[src/rtl/mem_wishbone_master_pkg.sv]
// Shared definitions for the MEM-stage Wishbone data port: RV32 load/store
// size encodings, bus FSM states and a funct3 size decoder.
package mem_wishbone_master_pkg;

  localparam logic [2:0] F3_LB  = 3'b000;
  localparam logic [2:0] F3_LH  = 3'b001;
  localparam logic [2:0] F3_LW  = 3'b010;
  localparam logic [2:0] F3_LBU = 3'b100;
  localparam logic [2:0] F3_LHU = 3'b101;
  localparam logic [2:0] F3_SB  = 3'b000;
  localparam logic [2:0] F3_SH  = 3'b001;
  localparam logic [2:0] F3_SW  = 3'b010;

  typedef enum logic [1:0] {WB_IDLE, WB_BUS, WB_RESP} wb_state_t;
  typedef enum logic [1:0] {SZ_BYTE, SZ_HALF, SZ_WORD} acc_size_t;

  // Any encoding that is not a byte or halfword access behaves as a word.
  function automatic acc_size_t f3_size(input logic [2:0] f3);
    case (f3)
      F3_LB, F3_LBU: return SZ_BYTE;
      F3_LH, F3_LHU: return SZ_HALF;
      default:       return SZ_WORD;
    endcase
  endfunction

endpackage

[src/rtl/mem_lane_align.sv]
// Byte-lane steering for the data port: select/write-data placement and
// misalignment on the request side, lane extraction and extension on the response side.
module mem_lane_align
  import mem_wishbone_master_pkg::*;
(
  input  logic [1:0]  acc_addr_lo,
  input  logic [2:0]  acc_funct3,
  input  logic [31:0] acc_wdata,
  output logic [3:0]  acc_sel,
  output logic [31:0] acc_wdata_lanes,
  output logic        acc_misaligned,
  input  logic [1:0]  rsp_addr_lo,
  input  logic [2:0]  rsp_funct3,
  input  logic [31:0] rsp_rdata,
  output logic [31:0] rsp_load_data
);

  logic [7:0]  ld_byte;
  logic [15:0] ld_half;
  logic        ld_unsigned;

  always_comb begin
    acc_sel         = 4'b1111;
    acc_wdata_lanes = acc_wdata;
    acc_misaligned  = 1'b0;
    case (f3_size(acc_funct3))
      SZ_BYTE: begin
        acc_sel         = 4'b0001 << acc_addr_lo;
        acc_wdata_lanes = {4{acc_wdata[7:0]}};
      end
      SZ_HALF: begin
        acc_sel         = 4'b0011 << acc_addr_lo;
        acc_wdata_lanes = {2{acc_wdata[15:0]}};
        acc_misaligned  = acc_addr_lo[0];
      end
      default: acc_misaligned = |acc_addr_lo;
    endcase
  end

  // Halfword loads are aligned by construction, so only addr bit 1 picks the half.
  always_comb begin
    case (rsp_addr_lo)
      2'd0:    ld_byte = rsp_rdata[7:0];
      2'd1:    ld_byte = rsp_rdata[15:8];
      2'd2:    ld_byte = rsp_rdata[23:16];
      default: ld_byte = rsp_rdata[31:24];
    endcase
    ld_half     = rsp_addr_lo[1] ? rsp_rdata[31:16] : rsp_rdata[15:0];
    ld_unsigned = (rsp_funct3 == F3_LBU) || (rsp_funct3 == F3_LHU);
    case (f3_size(rsp_funct3))
      SZ_BYTE: rsp_load_data = ld_unsigned ? {24'b0, ld_byte} : {{24{ld_byte[7]}}, ld_byte};
      SZ_HALF: rsp_load_data = ld_unsigned ? {16'b0, ld_half} : {{16{ld_half[15]}}, ld_half};
      default: rsp_load_data = rsp_rdata;
    endcase
  end

endmodule

[src/rtl/mem_wishbone_master.sv]
// MEM-stage data-memory port: one load/store becomes one Wishbone B4 classic
// cycle, with stall handshake to the hazard unit and fault reporting to trap logic.
module mem_wishbone_master
  import mem_wishbone_master_pkg::*;
#(
  parameter int unsigned TIMEOUT_CYCLES = 255,
  parameter int unsigned ADDR_WIDTH     = 32
) (
  input  logic                  clk,
  input  logic                  rst_n,
  input  logic                  mem_valid,
  input  logic                  mem_rd_en,
  input  logic                  mem_wr_en,
  input  logic [2:0]            mem_funct3,
  input  logic [31:0]           mem_addr,
  input  logic [31:0]           mem_wdata,
  input  logic                  mem_trap_valid,
  output logic                  wishbone_req,
  output logic                  wishbone_done,
  output logic [31:0]           load_rdata,
  output logic                  misaligned,
  output logic                  access_fault,
  output logic                  wb_cyc_o,
  output logic                  wb_stb_o,
  output logic                  wb_we_o,
  output logic [ADDR_WIDTH-1:0] wb_adr_o,
  output logic [31:0]           wb_dat_o,
  output logic [3:0]            wb_sel_o,
  input  logic [31:0]           wb_dat_i,
  input  logic                  wb_ack_i,
  input  logic                  wb_err_i
);

  localparam int unsigned CNT_W    = (TIMEOUT_CYCLES > 1) ? $clog2(TIMEOUT_CYCLES) : 1;
  localparam int unsigned TMO_LAST = (TIMEOUT_CYCLES > 0) ? TIMEOUT_CYCLES - 1 : 0;

  wb_state_t             state_q, state_d;
  logic                  cyc_q, we_q, fault_q;
  logic [ADDR_WIDTH-1:0] adr_q;
  logic [31:0]           dat_q, rdata_q;
  logic [3:0]            sel_q;
  logic [1:0]            lo_q;
  logic [2:0]            f3_q;
  logic [CNT_W-1:0]      tmo_cnt_q;

  logic                  mem_access, access_req, timeout_hit, bus_end, bus_fault;
  logic                  acc_misaligned;
  logic [3:0]            acc_sel;
  logic [31:0]           acc_wdata_lanes, rsp_load_data;
  logic [ADDR_WIDTH-1:0] adr_word;

  mem_lane_align u_align (
    .acc_addr_lo     (mem_addr[1:0]),
    .acc_funct3      (mem_funct3),
    .acc_wdata       (mem_wdata),
    .acc_sel         (acc_sel),
    .acc_wdata_lanes (acc_wdata_lanes),
    .acc_misaligned  (acc_misaligned),
    .rsp_addr_lo     (lo_q),
    .rsp_funct3      (f3_q),
    .rsp_rdata       (wb_dat_i),
    .rsp_load_data   (rsp_load_data)
  );

  assign mem_access  = mem_valid & (mem_rd_en | mem_wr_en);
  assign misaligned  = mem_access & acc_misaligned;
  assign access_req  = mem_access & ~mem_trap_valid & ~acc_misaligned;
  assign adr_word    = ADDR_WIDTH'({mem_addr[31:2], 2'b00});
  assign timeout_hit = (TIMEOUT_CYCLES != 0) && (tmo_cnt_q == CNT_W'(TMO_LAST));
  // A response arriving on the last allowed cycle still counts; ERR beats ACK.
  assign bus_end     = wb_ack_i | wb_err_i | timeout_hit;
  assign bus_fault   = wb_err_i | (timeout_hit & ~wb_ack_i);

  assign wb_cyc_o     = cyc_q;
  assign wb_stb_o     = cyc_q;
  assign wb_we_o      = we_q;
  assign wb_adr_o     = adr_q;
  assign wb_dat_o     = dat_q;
  assign wb_sel_o     = sel_q;
  assign load_rdata   = wishbone_done ? rdata_q : '0;
  assign access_fault = wishbone_done & fault_q;

  always_ff @(posedge clk) begin
    if (!rst_n) state_q <= WB_IDLE;
    else        state_q <= state_d;
  end

  always_comb begin
    state_d       = state_q;
    wishbone_req  = 1'b0;
    wishbone_done = 1'b0;
    case (state_q)
      WB_IDLE: begin
        wishbone_req = access_req;
        if (access_req) state_d = WB_BUS;
      end
      WB_BUS: begin
        wishbone_req = 1'b1;
        if (bus_end) state_d = WB_RESP;
      end
      WB_RESP: begin
        wishbone_req  = 1'b1;
        wishbone_done = 1'b1;
        state_d       = WB_IDLE;
      end
      default: state_d = WB_IDLE;
    endcase
  end

  // Bus-facing registers are cleared when the cycle ends so the bus idles at zero.
  always_ff @(posedge clk) begin
    if (!rst_n) begin
      cyc_q     <= 1'b0;
      we_q      <= 1'b0;
      adr_q     <= '0;
      dat_q     <= '0;
      sel_q     <= '0;
      lo_q      <= '0;
      f3_q      <= '0;
      rdata_q   <= '0;
      fault_q   <= 1'b0;
      tmo_cnt_q <= '0;
    end else begin
      case (state_q)
        WB_IDLE: begin
          if (access_req) begin
            cyc_q     <= 1'b1;
            we_q      <= mem_wr_en;
            adr_q     <= adr_word;
            dat_q     <= mem_wr_en ? acc_wdata_lanes : '0;
            sel_q     <= acc_sel;
            lo_q      <= mem_addr[1:0];
            f3_q      <= mem_funct3;
            tmo_cnt_q <= '0;
          end
        end
        WB_BUS: begin
          if (bus_end) begin
            cyc_q   <= 1'b0;
            we_q    <= 1'b0;
            adr_q   <= '0;
            dat_q   <= '0;
            sel_q   <= '0;
            fault_q <= bus_fault;
            rdata_q <= (we_q | bus_fault) ? '0 : rsp_load_data;
          end else if (TIMEOUT_CYCLES != 0) begin
            tmo_cnt_q <= tmo_cnt_q + 1'b1;
          end
        end
        default: ;
      endcase
    end
  end

endmodule

[config.mk]
export PLATFORM = asap7
export DESIGN_NAME = mem_wishbone_master
export DESIGN_NICKNAME = d
export VERILOG_FILES = /design/src/rtl/mem_wishbone_master_pkg.sv /design/src/rtl/mem_lane_align.sv /design/src/rtl/mem_wishbone_master.sv
export SDC_FILE = /design/constraint.sdc
export NUM_CORES = 1
export LEC_CHECK = 0
export BUFFER_PORTS_ARGS = -buffer_cell BUFx4_ASAP7_75t_R
export CAP_MARGIN = 20
export CORE_MARGIN = 1
export CORE_UTILIZATION = 25
export CORNER = BC
export DETAILED_ROUTE_END_ITERATION = 7
export SETUP_SLACK_MARGIN = 2.0
export SYNTH_ARGS = -nofsm -noshare
export SYNTH_HDL_FRONTEND = slang
export SYNTH_SLANG_ARGS = --single-unit
export TNS_END_PERCENT = 10
[constraint.sdc]
# times in ps, capacitances in fF
create_clock -name clk -period 246 [get_ports clk]
set_input_delay 12.3 -clock clk [delete_from_list [all_inputs] [get_ports clk]]
set_output_delay 12.3 -clock clk [all_outputs]
set_load 3 [all_outputs]
==> run_results.csv, run 1 <==
group,metric,value,unit
cts,cts_tree,"done",
logic_synthesis,synth_area,91.42,um2
logic_synthesis,synthArstFlopShare,0,%
global_route,track_usage,7.419,%
timing,final.min_clock_period,236.5,ps
logic_synthesis,synth_seq_area_share,37.00,%
floorplanning,rows,70,
placement,numPortBuffers,211,
logic_synthesis,netlist_instances,759,
cts,htreeDepth,4,
worst_setup_path,critical_path_buf_inv_count,1,
timing,rsz0062_at_grt,"false",
floorplanning,initial_core_utilization,25.37,%
cts,root_buffer,"BUFx4_ASAP7_75t_R",
power,power_report.internal_total,1.550,mW
worst_setup_path,cp_cell_sequence,"OR5x1 > OR4x2 > AO21x2 > BUFx6f > AO32x1 > AND2x4",
timing,period_utilization_post_route,96.12,%
worst_setup_path,top_family_by_delay_on_critical_path,"simple AND/OR/NAND/NOR gates",
worst_setup_path,worstSetupPathDepth,6,
routing,route.final.wire_length,2735,um
logic_synthesis,yosysWarnings,1,
routing,wire_length_per_cell,2.154,um
placement,placedInstanceArea,114.1,um2
routing,initialDrtViolationCount,158,
power,total_leakage_power,92.97,nW
timing,setup-tns-final,0,ps
worst_setup_path,critical_path.startpoint_type,"flop",
cells_and_area,reg_area,33.84,um2
global_route,number_of_global_route_vias_before_repair,7884,
power,comb_power_share,18.0,%
routing,dr_wl_m4,297,um
cells_and_area,fillers,1700,
placement,gp_routability_congestion,0.5429,
timing,fmax,4.229,GHz
logic_synthesis,synthDistinctLibCells,34,
worst_setup_path,worst-r2r-cell-count,6,
routing,routed-wl-m3,1257,um
cells_and_area,insertedDiodeCount,0,
cells_and_area,layout-drive-gt1-share,57.88,%
floorplanning,design.core.area,360.3,um2
routing,drt-m2-wl,1107,um
timing,finalClockSkew,5.602,ps
routing,drc_errors,0,
worst_setup_path,critical_path_class,"reg -> reg",
status,status,"completed",
worst_setup_path,timing.critical_path.slowest_cell_delay,47,ps
cts,cts_buffers,17,
power,vdd_drop_max,6.626,mV
timing,max_slew_headroom,70.90,%
cts,clk_pin_slew,11,ps
routing,via_count,8438,
worst_setup_path,critical_path.max_fanout,41,
timing,setup_viol,0,
timing,timing_max_transition_violations_final,0,
worst_setup_path,cell_with_the_largest_stage_delay_on_the_worst_path,"DFFHQNx1_ASAP7_75t_R",
global_route,largest_net_degree_at_the_start_of_global_routing,45,
power,part_of_the_power_in_the_clock_network,45.9,%
hold_path,holdPathStages,3,
routing,antenna_left,0,
power,seq_power_share,36.1,%
cells_and_area,multiInputGateArea,48.70,um2
cts,clock_latency,64,ps
logic_synthesis,syn-mean-instance-area,0.1204,um2
floorplanning,die_width,21.12,um
flow_run,drv.max_cap_violation_count,0,
floorplanning,io-pin-count,214,
timing,final_hold_violating_endpoints,0,
timing,timing_worst_slew_pin_value,93.12,ps
power,power.density_cell_area,15580,nW/um2
worst_setup_path,arrival,295,ps
global_route,grt-ovfl-total,0,
logic_synthesis,yosys_most_used_dff,"DFFHQNx1_ASAP7_75t_R",
hold_path,hold_path.class,"in -> reg",
power,switching_power,0.5091,mW
worst_setup_path,setup.worst_path.end_class,"flop",
cells_and_area,syn_to_final_growth,44.61,%
logic_synthesis,yosys_register_bits,116,
power,netSwitchingFraction,24.72,%
floorplanning,floorplan.die.height,21.12,um
cts,ctsLongestPathBuffers,2,
cells_and_area,layout.cell_area.non_filler,132.2,um2
routing,detail_route.vias_per_cell,6.644,
global_route,grt_first_pass_wirelength,4235,um
floorplanning,die-area,446.1,um2
worst_setup_path,cp.required,304,ps
cells_and_area,fin_nets,1224,
cts,tritoncts_num_sinks,116,
routing,drt_pre_antenna_iters,4,
placement,dp_hpwl,1969,um
## per-stage QoR
step / util [%] / total power [mW] / worst slack (ps) / hold slack [ps] / std cells
2_1_floorplan: - / 0.9652 / 27.96 / 23.38 / 760
3_3_place_gp: 31.66 / 1.073 / 14.37 / 38.35 / 1072
3_5_place_dp: 31.66 / 1.072 / 10.96 / 38.86 / 1072
4_1_cts: 36.55 / 2.069 / 5.725 / 0.02360 / 1263
5_1_grt: 36.69 / 2.112 / 2.320 / 0.001284 / 1270
6_report: 36.69 / 2.059 / 9.547 / 0.3944 / 1270
## worst register-to-register path: stages, from the launching register on
cell	delay, ps
DFFHQNx1_ASAP7_75t_R	47
OR5x1_ASAP7_75t_R	39
OR4x2_ASAP7_75t_R	42
AO21x2_ASAP7_75t_R	25
BUFx6f_ASAP7_75t_R	18
AO32x1_ASAP7_75t_R	50
AND2x4_ASAP7_75t_R	14
## final timing paths
path	to	start	slack, ps
hold / removal	f3_q[0]	mem_funct3[0]	0.4
hold reg to reg	tmo_cnt_q[4]	tmo_cnt_q[4]	39
setup reg to reg	wb_dat_o[17]	tmo_cnt_q[1]	10
setup / recovery	wb_dat_o[17]	tmo_cnt_q[1]	10
## timing repair
| action | CTS | global route |
|---|---|---|
| pin swaps | 1 | 0 |
| endpoints found under the setup margin | 25 | 24 |
| resized for setup | 5 | 2 |
| hold buffers | 158 | 7 |
| endpoints found under the hold margin | 103 | 10 |
| setup buffers | 1 | 0 |
## cells by family after synthesis
logic type	after synthesis	share of synthesized area (%)
other	1	0.04785
AO/OA/AOI/OAI	228	26.97
flip-flops	116	37.00
AND/OR/NAND/NOR	260	25.74
XOR/XNOR	2	0.3509
buffers and inverters	152	9.888
## flip-flops by register name, indices dropped and copies added, names as in the netlist, 2 cells and up
name and count:
rdata_q 32, wb_adr_o 30, lo_q 2, f3_q 3
wb_sel_o 4, state_q 2, tmo_cnt_q 8, wb_dat_o 32
## Yosys cell counts (all sizes together) (6+ instances only)
cell type / instances / area, um2
AND2: 82 / 7.757
OR2: 11 / 0.9623
BUF: 61 / 5.059
OA211: 22 / 2.566
OAI21: 6 / 0.6998
OR3: 11 / 0.9623
NAND2: 7 / 0.6124
NOR2: 54 / 4.724
OA21: 96 / 9.798
AO221: 9 / 1.312
AND3: 88 / 7.698
AO21: 43 / 3.776
DFFHQN: 116 / 33.83
INV: 91 / 3.980
AO32: 38 / 4.432
## placed cells by master (no fill, tap or decap), drive strengths merged, types with 3 or more instances in the layout
| master | n |
|---|---|
| NOR2 | 54 |
| DFFHQN | 116 |
| AND3 | 88 |
| OR2 | 11 |
| AOI21 | 4 |
| OR3 | 11 |
| BUF | 423 |
| AND2 | 82 |
| OAI21 | 6 |
| AO21 | 43 |
| OA33 | 3 |
| OA21 | 96 |
| AO32 | 38 |
| OA211 | 22 |
| INV | 99 |
| AO221 | 9 |
| NAND2 | 7 |
## routing by layer
| metal | GRT usage (%) | share of wire, % |
|---|---|---|
| M7 | 0 | 0 |
| M2 | 17.23 | 40 |
| M5 | 1.711 | 2.7 |
| M3 | 13.94 | 46 |
| M6 | 0 | 0 |
| M4 | 3.408 | 11 |
## power by group through the flow
| stage | sequential [mW] | combinational (mW) | clock (mW) |
|---|---|---|---|
| floorplan | 0.764 | 0.201 | 0 |
| global placement | 0.766 | 0.307 | 0 |
| detailed placement | 0.766 | 0.307 | 0 |
| CTS | 0.744 | 0.369 | 0.955 |
| global route | 0.744 | 0.387 | 0.981 |
| finish | 0.744 | 0.371 | 0.944 |
## final cells by class
type,instances,area share (%)
timing repair buffer,399,27.02
sequential,116,25.60
clock buffer,24,3.849
tap,140,3.088
inverter,91,3.022
multi-input combinational,490,36.84
tie,2,0.06617
clock inverter,8,0.5184
Note: power is estimated with default switching activity, not from simulation.
==> run 2, diff against run 1 <==
--- a/config.mk
+++ b/config.mk
@@ -5,8 +5,8 @@
 export SDC_FILE = /design/constraint.sdc
 export NUM_CORES = 1
 export LEC_CHECK = 0
+export ABC_CLOCK_PERIOD_IN_PS = 200
 export BUFFER_PORTS_ARGS = -buffer_cell BUFx4_ASAP7_75t_R
-export CAP_MARGIN = 20
 export CORE_MARGIN = 1
 export CORE_UTILIZATION = 25
 export CORNER = BC
==> constraint.sdc (replaced) <==
# times in ps, capacitances in fF
create_clock -name clk -period 200 [get_ports clk]
set_input_delay 10 -clock clk [delete_from_list [all_inputs] [get_ports clk]]
set_output_delay 10 -clock clk [all_outputs]
set_load 3 [all_outputs]
==> run_results.csv, run 2 (same netlist as run 1, synthesis figures left out) <==
group,metric,value,unit
floorplanning,die-area,446.1,um2
timing,setup_viol,74,
power,power_report.internal_total,1.989,mW
power,netSwitchingFraction,24.07,%
cells_and_area,fillers,1732,
worst_setup_path,critical_path.max_fanout,2,
timing,final_worst_path_setup_slack,-15.33,ps
routing,drt_pre_antenna_iters,4,
cells_and_area,syn_to_final_growth,53.51,%
routing,detail_route.vias_per_cell,6.500,
worst_setup_path,worstSetupPathDepth,6,
placement,placedInstanceArea,116.5,um2
timing,setup-tns-final,-320.5,ps
worst_setup_path,critical_path.startpoint_type,"flop",
power,seq_power_share,34.9,%
cts,cts_buffers,17,
floorplanning,die_width,21.12,um
timing,timing_worst_slew_pin_value,133.7,ps
global_route,track_usage,7.588,%
worst_setup_path,cp.required,190,ps
cells_and_area,multiInputGateArea,49.27,um2
worst_setup_path,arrival,205,ps
floorplanning,rows,70,
timing,whs,2.212,ps
global_route,largest_net_degree_at_the_start_of_global_routing,59,
routing,via_count,8703,
routing,wire_length_per_cell,2.125,um
timing,rsz0062_at_grt,"true",
placement,gp_routability_congestion,0.5360,
worst_setup_path,top_family_by_delay_on_critical_path,"simple AND/OR/NAND/NOR gates",
placement,numPortBuffers,211,
cts,clk_pin_slew,11,ps
cts,tritoncts_num_sinks,116,
global_route,grt-ovfl-total,0,
floorplanning,floorplan.die.height,21.12,um
power,comb_power_share,18.4,%
worst_setup_path,cell_with_the_largest_stage_delay_on_the_worst_path,"DFFHQNx1_ASAP7_75t_R",
cells_and_area,layout-drive-gt1-share,61.22,%
cts,cts_tree,"done",
routing,route.final.wire_length,2846,um
worst_setup_path,critical_path_buf_inv_count,2,
worst_setup_path,worst-r2r-cell-count,6,
timing,period_utilization_post_route,107.7,%
placement,dp_hpwl,2028,um
status,violations,"negative setup slack",
routing,antenna_left,0,
global_route,grt_first_pass_wirelength,4339,um
floorplanning,io-pin-count,214,
floorplanning,initial_core_utilization,25.37,%
cts,root_buffer,"BUFx4_ASAP7_75t_R",
timing,final_hold_violating_endpoints,0,
timing,timing_max_transition_violations_final,0,
hold_path,hold_path.class,"in -> reg",
cells_and_area,reg_area,33.83,um2
worst_setup_path,setup.worst_path.end_class,"output port",
power,switching_power,0.6304,mW
worst_setup_path,timing.critical_path.slowest_cell_delay,39,ps
worst_setup_path,critical_path_class,"reg -> out",
timing,finalClockSkew,5.409,ps
power,total_leakage_power,103.2,nW
routing,drc_errors,0,
cts,clock_latency,63,ps
flow_run,drv.max_cap_violation_count,0,
power,part_of_the_power_in_the_clock_network,46.6,%
cells_and_area,fin_nets,1293,
status,status,"finished, violations left",
cts,ctsLongestPathBuffers,2,
cells_and_area,mostFrequentLayoutCells,"BUFx2_ASAP7_75t_R (204), BUFx4_ASAP7_75t_R (180), DFFHQNx1_ASAP7_75t_R (116)",
global_route,number_of_global_route_vias_before_repair,8147,
power,power.density_cell_area,18660,nW/um2
timing,fmax,4.644,GHz
timing,final.min_clock_period,215.3,ps
floorplanning,design.core.area,360.3,um2
timing,max_slew_headroom,58.23,%
worst_setup_path,cp_cell_sequence,"NAND2x1 > NOR3x1 > BUFx3 > AND2x4 > OR3x1 > BUFx4f",
cts,htreeDepth,4,
cells_and_area,layout.cell_area.non_filler,140.3,um2
cells_and_area,commonest_non_fill_non_tap_cell_in_the_layout,"BUFx2_ASAP7_75t_R",
power,vdd_drop_max,7.529,mV
hold_path,holdPathStages,4,
routing,initialDrtViolationCount,173,
cells_and_area,insertedDiodeCount,0,
-- run 2: timing repair --
action                     CTS  global route
pin swaps                   18            23
cloned                       3             0
hold endpoints to repair   110             8
setup buffers                7             1
setup endpoints to repair   62           122
gates resized for setup     53            19
hold buffers               194             8
-- run 2: metrics by stage --
stage               std cells  setup slack (ps)  power (mW)  utilization (%)
floorplan                 760            -14.37       1.187                -
global placement         1094             2.733       1.329            32.34
detailed placement       1094            0.8202       1.329            32.34
CTS                      1330            -16.54       2.628            38.59
global route             1339            -22.28       2.677            38.95
finish                   1339            -15.33       2.619            38.95
-- run 2: worst paths after layout --
path | start | to | slack, ps
worst max-delay path | state_q[0] | wishbone_req | -15
worst min-delay path | mem_trap_valid | wb_sel_o[2] | 2
worst min register to register | wb_sel_o[0] | wb_sel_o[0] | 45
worst max register to register | tmo_cnt_q[3] | wb_dat_o[14] | -6
-- run 2: layer usage --
metal	GRT usage, %	vias up	routed length (um)
M2	17.50	4559	1142
M5	1.872	0	84
M7	0	-	0
M1	-	3463	-
M4	3.348	106	309
M3	14.37	575	1310
M6	0	0	0
-- run 2: area by class of cell --
cell class	count	area share [%]
Timing Repair Buffer	468	30.60
Multi-Input combinational cell	490	35.11
Clock inverter	6	0.4052
Clock buffer	26	3.958
Sequential cell	116	24.10
Inverter	91	2.857
Tie cell	2	0.06234
Tap cell	140	2.909
-- run 2: power groups by stage --
stage	Sequential [mW]	Combinational, mW	Clock, mW
4_1_cts	0.915	0.478	1.23
3_3_place_gp	0.941	0.388	0
2_1_floorplan	0.939	0.248	0
6_report	0.915	0.483	1.22
3_5_place_dp	0.941	0.388	0
5_1_grt	0.915	0.502	1.26
-- run 2: worst register-to-register path, stage by stage, from the launching register on --
cell and delay [ps]:
DFFHQNx1_ASAP7_75t_R 37, OR5x1_ASAP7_75t_R 37, OR4x2_ASAP7_75t_R 31, AO21x2_ASAP7_75t_R 27, BUFx6f_ASAP7_75t_R 21, AO32x1_ASAP7_75t_R 31
AND2x4_ASAP7_75t_R 14
==> run 3, diff against run 2 <==
--- a/config.mk
+++ b/config.mk
@@ -5,8 +5,9 @@
 export SDC_FILE = /design/constraint.sdc
 export NUM_CORES = 1
 export LEC_CHECK = 0
-export ABC_CLOCK_PERIOD_IN_PS = 200
-export BUFFER_PORTS_ARGS = -buffer_cell BUFx4_ASAP7_75t_R
+export ABC_CLOCK_PERIOD_IN_PS = 230
+export BUFFER_PORTS_ARGS = -buffer_cell BUFx2_ASAP7_75t_R
+export CORE_ASPECT_RATIO = 0.9
 export CORE_MARGIN = 1
 export CORE_UTILIZATION = 25
 export CORNER = BC
==> constraint.sdc (replaced) <==
# times in ps, capacitances in fF
create_clock -name clk -period 230 [get_ports clk]
set_input_delay 11.5 -clock clk [delete_from_list [all_inputs] [get_ports clk]]
set_output_delay 11.5 -clock clk [all_outputs]
set_load 3 [all_outputs]
==> run_results.csv, run 3 (same netlist as run 1, synthesis figures left out) <==
group,metric,value,unit
routing,antenna_left,0,
timing,final.min_clock_period,224.3,ps
power,power_report.internal_total,1.747,mW
worst_setup_path,cell_with_the_largest_stage_delay_on_the_worst_path,"DFFHQNx1_ASAP7_75t_R",
cts,root_buffer,"BUFx4_ASAP7_75t_R",
cts,clk_pin_slew,13,ps
worst_setup_path,arrival,281,ps
power,power.density_cell_area,17190,nW/um2
worst_setup_path,worst-r2r-cell-count,7,
cells_and_area,fin_nets,1316,
floorplanning,floorplan.die.height,20.14,um
power,vdd_drop_max,5.963,mV
global_route,number_of_global_route_vias_before_repair,8313,
worst_setup_path,critical_path.startpoint_type,"flop",
cells_and_area,final_core_utilization,37.44,%
routing,drc_errors,0,
power,switching_power,0.5562,mW
routing,drt_pre_antenna_iters,4,
timing,setup-tns-final,0,ps
timing,timing_worst_slew_pin_value,91.15,ps
routing,route.final.wire_length,2842,um
cells_and_area,mostFrequentLayoutCells,"BUFx2_ASAP7_75t_R (445), DFFHQNx1_ASAP7_75t_R (116), OA21x2_ASAP7_75t_R (96)",
power,part_of_the_power_in_the_clock_network,48.4,%
cells_and_area,insertedDiodeCount,0,
global_route,track_usage,7.530,%
global_route,grt-ovfl-total,0,
worst_setup_path,critical_path_buf_inv_count,2,
power,total_leakage_power,93.94,nW
cells_and_area,fillers,1715,
cts,cts_buffers,17,
routing,detail_route.vias_per_cell,6.589,
timing,fmax,4.458,GHz
timing,period_utilization_post_route,97.53,%
worst_setup_path,cp_cell_sequence,"OR5x1 > OR4x2 > BUFx3 > AOI21x1 > BUFx6f > NOR2x1 > OA21x2",
worst_setup_path,crit-reg2reg-launch,"tmo_cnt_q[1]",
placement,placedInstanceArea,108.8,um2
worst_setup_path,timing.critical_path.slowest_cell_delay,44,ps
hold_path,hold_path.class,"in -> reg",
timing,setup_viol,0,
worst_setup_path,worstSetupPathDepth,7,
timing,rsz0062_at_grt,"true",
routing,via_count,8922,
cells_and_area,final_cells,1354,
worst_setup_path,critical_path.max_fanout,24,
worst_setup_path,top_family_by_delay_on_critical_path,"simple AND/OR/NAND/NOR gates",
placement,gp_routability_congestion,0.5591,
worst_setup_path,reg2reg_slack,6,ps
cts,tritoncts_num_sinks,116,
timing,finalClockSkew,3.940,ps
cts,ctsLongestPathBuffers,2,
routing,wire_length_per_cell,2.099,um
floorplanning,rows,66,
floorplanning,io-pin-count,214,
worst_setup_path,cp.required,287,ps
worst_setup_path,crit_path_start,"tmo_cnt_q[1]",
floorplanning,die-area,446.2,um2
cells_and_area,commonest_non_fill_non_tap_cell_in_the_layout,"BUFx2_ASAP7_75t_R",
worst_setup_path,endpoint,"rdata_q[5]",
worst_setup_path,setup.worst_path.end_class,"flop",
power,comb_power_share,17.0,%
global_route,grt_first_pass_wirelength,4241,um
placement,dp_slack,7.540,ps
cells_and_area,layout.cell_area.non_filler,134.0,um2
timing,max_slew_headroom,71.52,%
cts,htreeDepth,4,
cells_and_area,reg_area,33.83,um2
timing,final_hold_violating_endpoints,0,
floorplanning,design.core.area,358.0,um2
cells_and_area,layout-drive-gt1-share,61.05,%
worst_setup_path,critical_path_class,"reg -> reg",
power,netSwitchingFraction,24.14,%
flow_run,drv.max_cap_violation_count,0,
cts,clock_latency,63,ps
floorplanning,initial_core_utilization,25.54,%
placement,numPortBuffers,211,
worst_setup_path,worstReg2RegEnd,"rdata_q[5]",
timing,timing_max_transition_violations_final,0,
timing,final_worst_path_setup_slack,5.673,ps
global_route,largest_net_degree_at_the_start_of_global_routing,49,
routing,initialDrtViolationCount,197,
cells_and_area,multiInputGateArea,48.62,um2
placement,post-place-cells,1072,
status,status,"completed",
power,seq_power_share,34.5,%
placement,dp_hpwl,1958,um
floorplanning,die_width,22.16,um
cells_and_area,syn_to_final_growth,46.60,%
cts,cts_tree,"done",
[run 3: worst min-delay path by stage]
| stage | depth (start not counted) | to | start | slack, ps |
|---|---|---|---|---|
| after floorplan | 1 | f3_q[2] | mem_funct3[2] | 23 |
| after global placement | 2 | f3_q[2] | mem_funct3[2] | 34 |
| after detailed placement | 2 | f3_q[2] | mem_funct3[2] | 34 |
| after CTS | 4 | rdata_q[29] | wb_dat_i[29] | -8 |
| after global routing | 5 | wb_dat_o[3] | mem_wdata[3] | 0.09 |
| final | 5 | wb_dat_o[3] | mem_wdata[3] | 3 |
[run 3: tightest hold or removal path, delay by kind of cell]
| family | cells | cell delay, ps |
|---|---|---|
| AOI/OAI and AO/OA | 1 | 13 |
| buffers and inverters | 3 | 39 |
| and+or+nand+nor | 1 | 13 |
[run 3: routing by layer]
layer | share of wire, % | GRT usage [%] | wire length [um] | vias up
M1 | - | - | - | 3509
M7 | 0.070 | 0.05028 | 2 | -
M5 | 5.0 | 2.534 | 143 | 2
M4 | 12 | 3.489 | 335 | 157
M3 | 47 | 14.41 | 1323 | 661
M2 | 36 | 16.45 | 1037 | 4591
M6 | 0 | 0.01425 | 0 | 2
[run 3: power groups by stage]
stage / combinational (mW) / clock [mW] / sequential, mW
final: 0.393 / 1.12 / 0.796
after global routing: 0.408 / 1.16 / 0.795
after CTS: 0.383 / 1.13 / 0.796
after detailed placement: 0.299 / 0 / 0.819
after global placement: 0.300 / 0 / 0.819
after floorplan: 0.215 / 0 / 0.817
[run 3: repair_timing]
action | 4_1_cts | 5_1_grt
hold buffers | 222 | 12
endpoints found under the hold margin | 104 | 16
pin swaps | 2 | 5
resized for setup | 4 | 8
setup buffers | 2 | 14
setup endpoints to repair | 1 | 46
[run 3: per-stage QoR]
step	total power [mW]	hold WS (ps)
after detailed placement	1.118	34.44
after global routing	2.361	0.09238
final	2.304	2.667
after global placement	1.119	34.37
after floorplan	1.032	22.58
after CTS	2.307	-7.597
[run 3: final cells by class]
type                    count  area share (%)
clock buffers              26           4.428
repair buffers            491           27.75
multi-input cells         490           36.28
tie cells                   2         0.06527
clock inverters             6          0.3699
inverters                  91           2.992
flip-flops and latches    116           25.24
well taps                 132           2.872
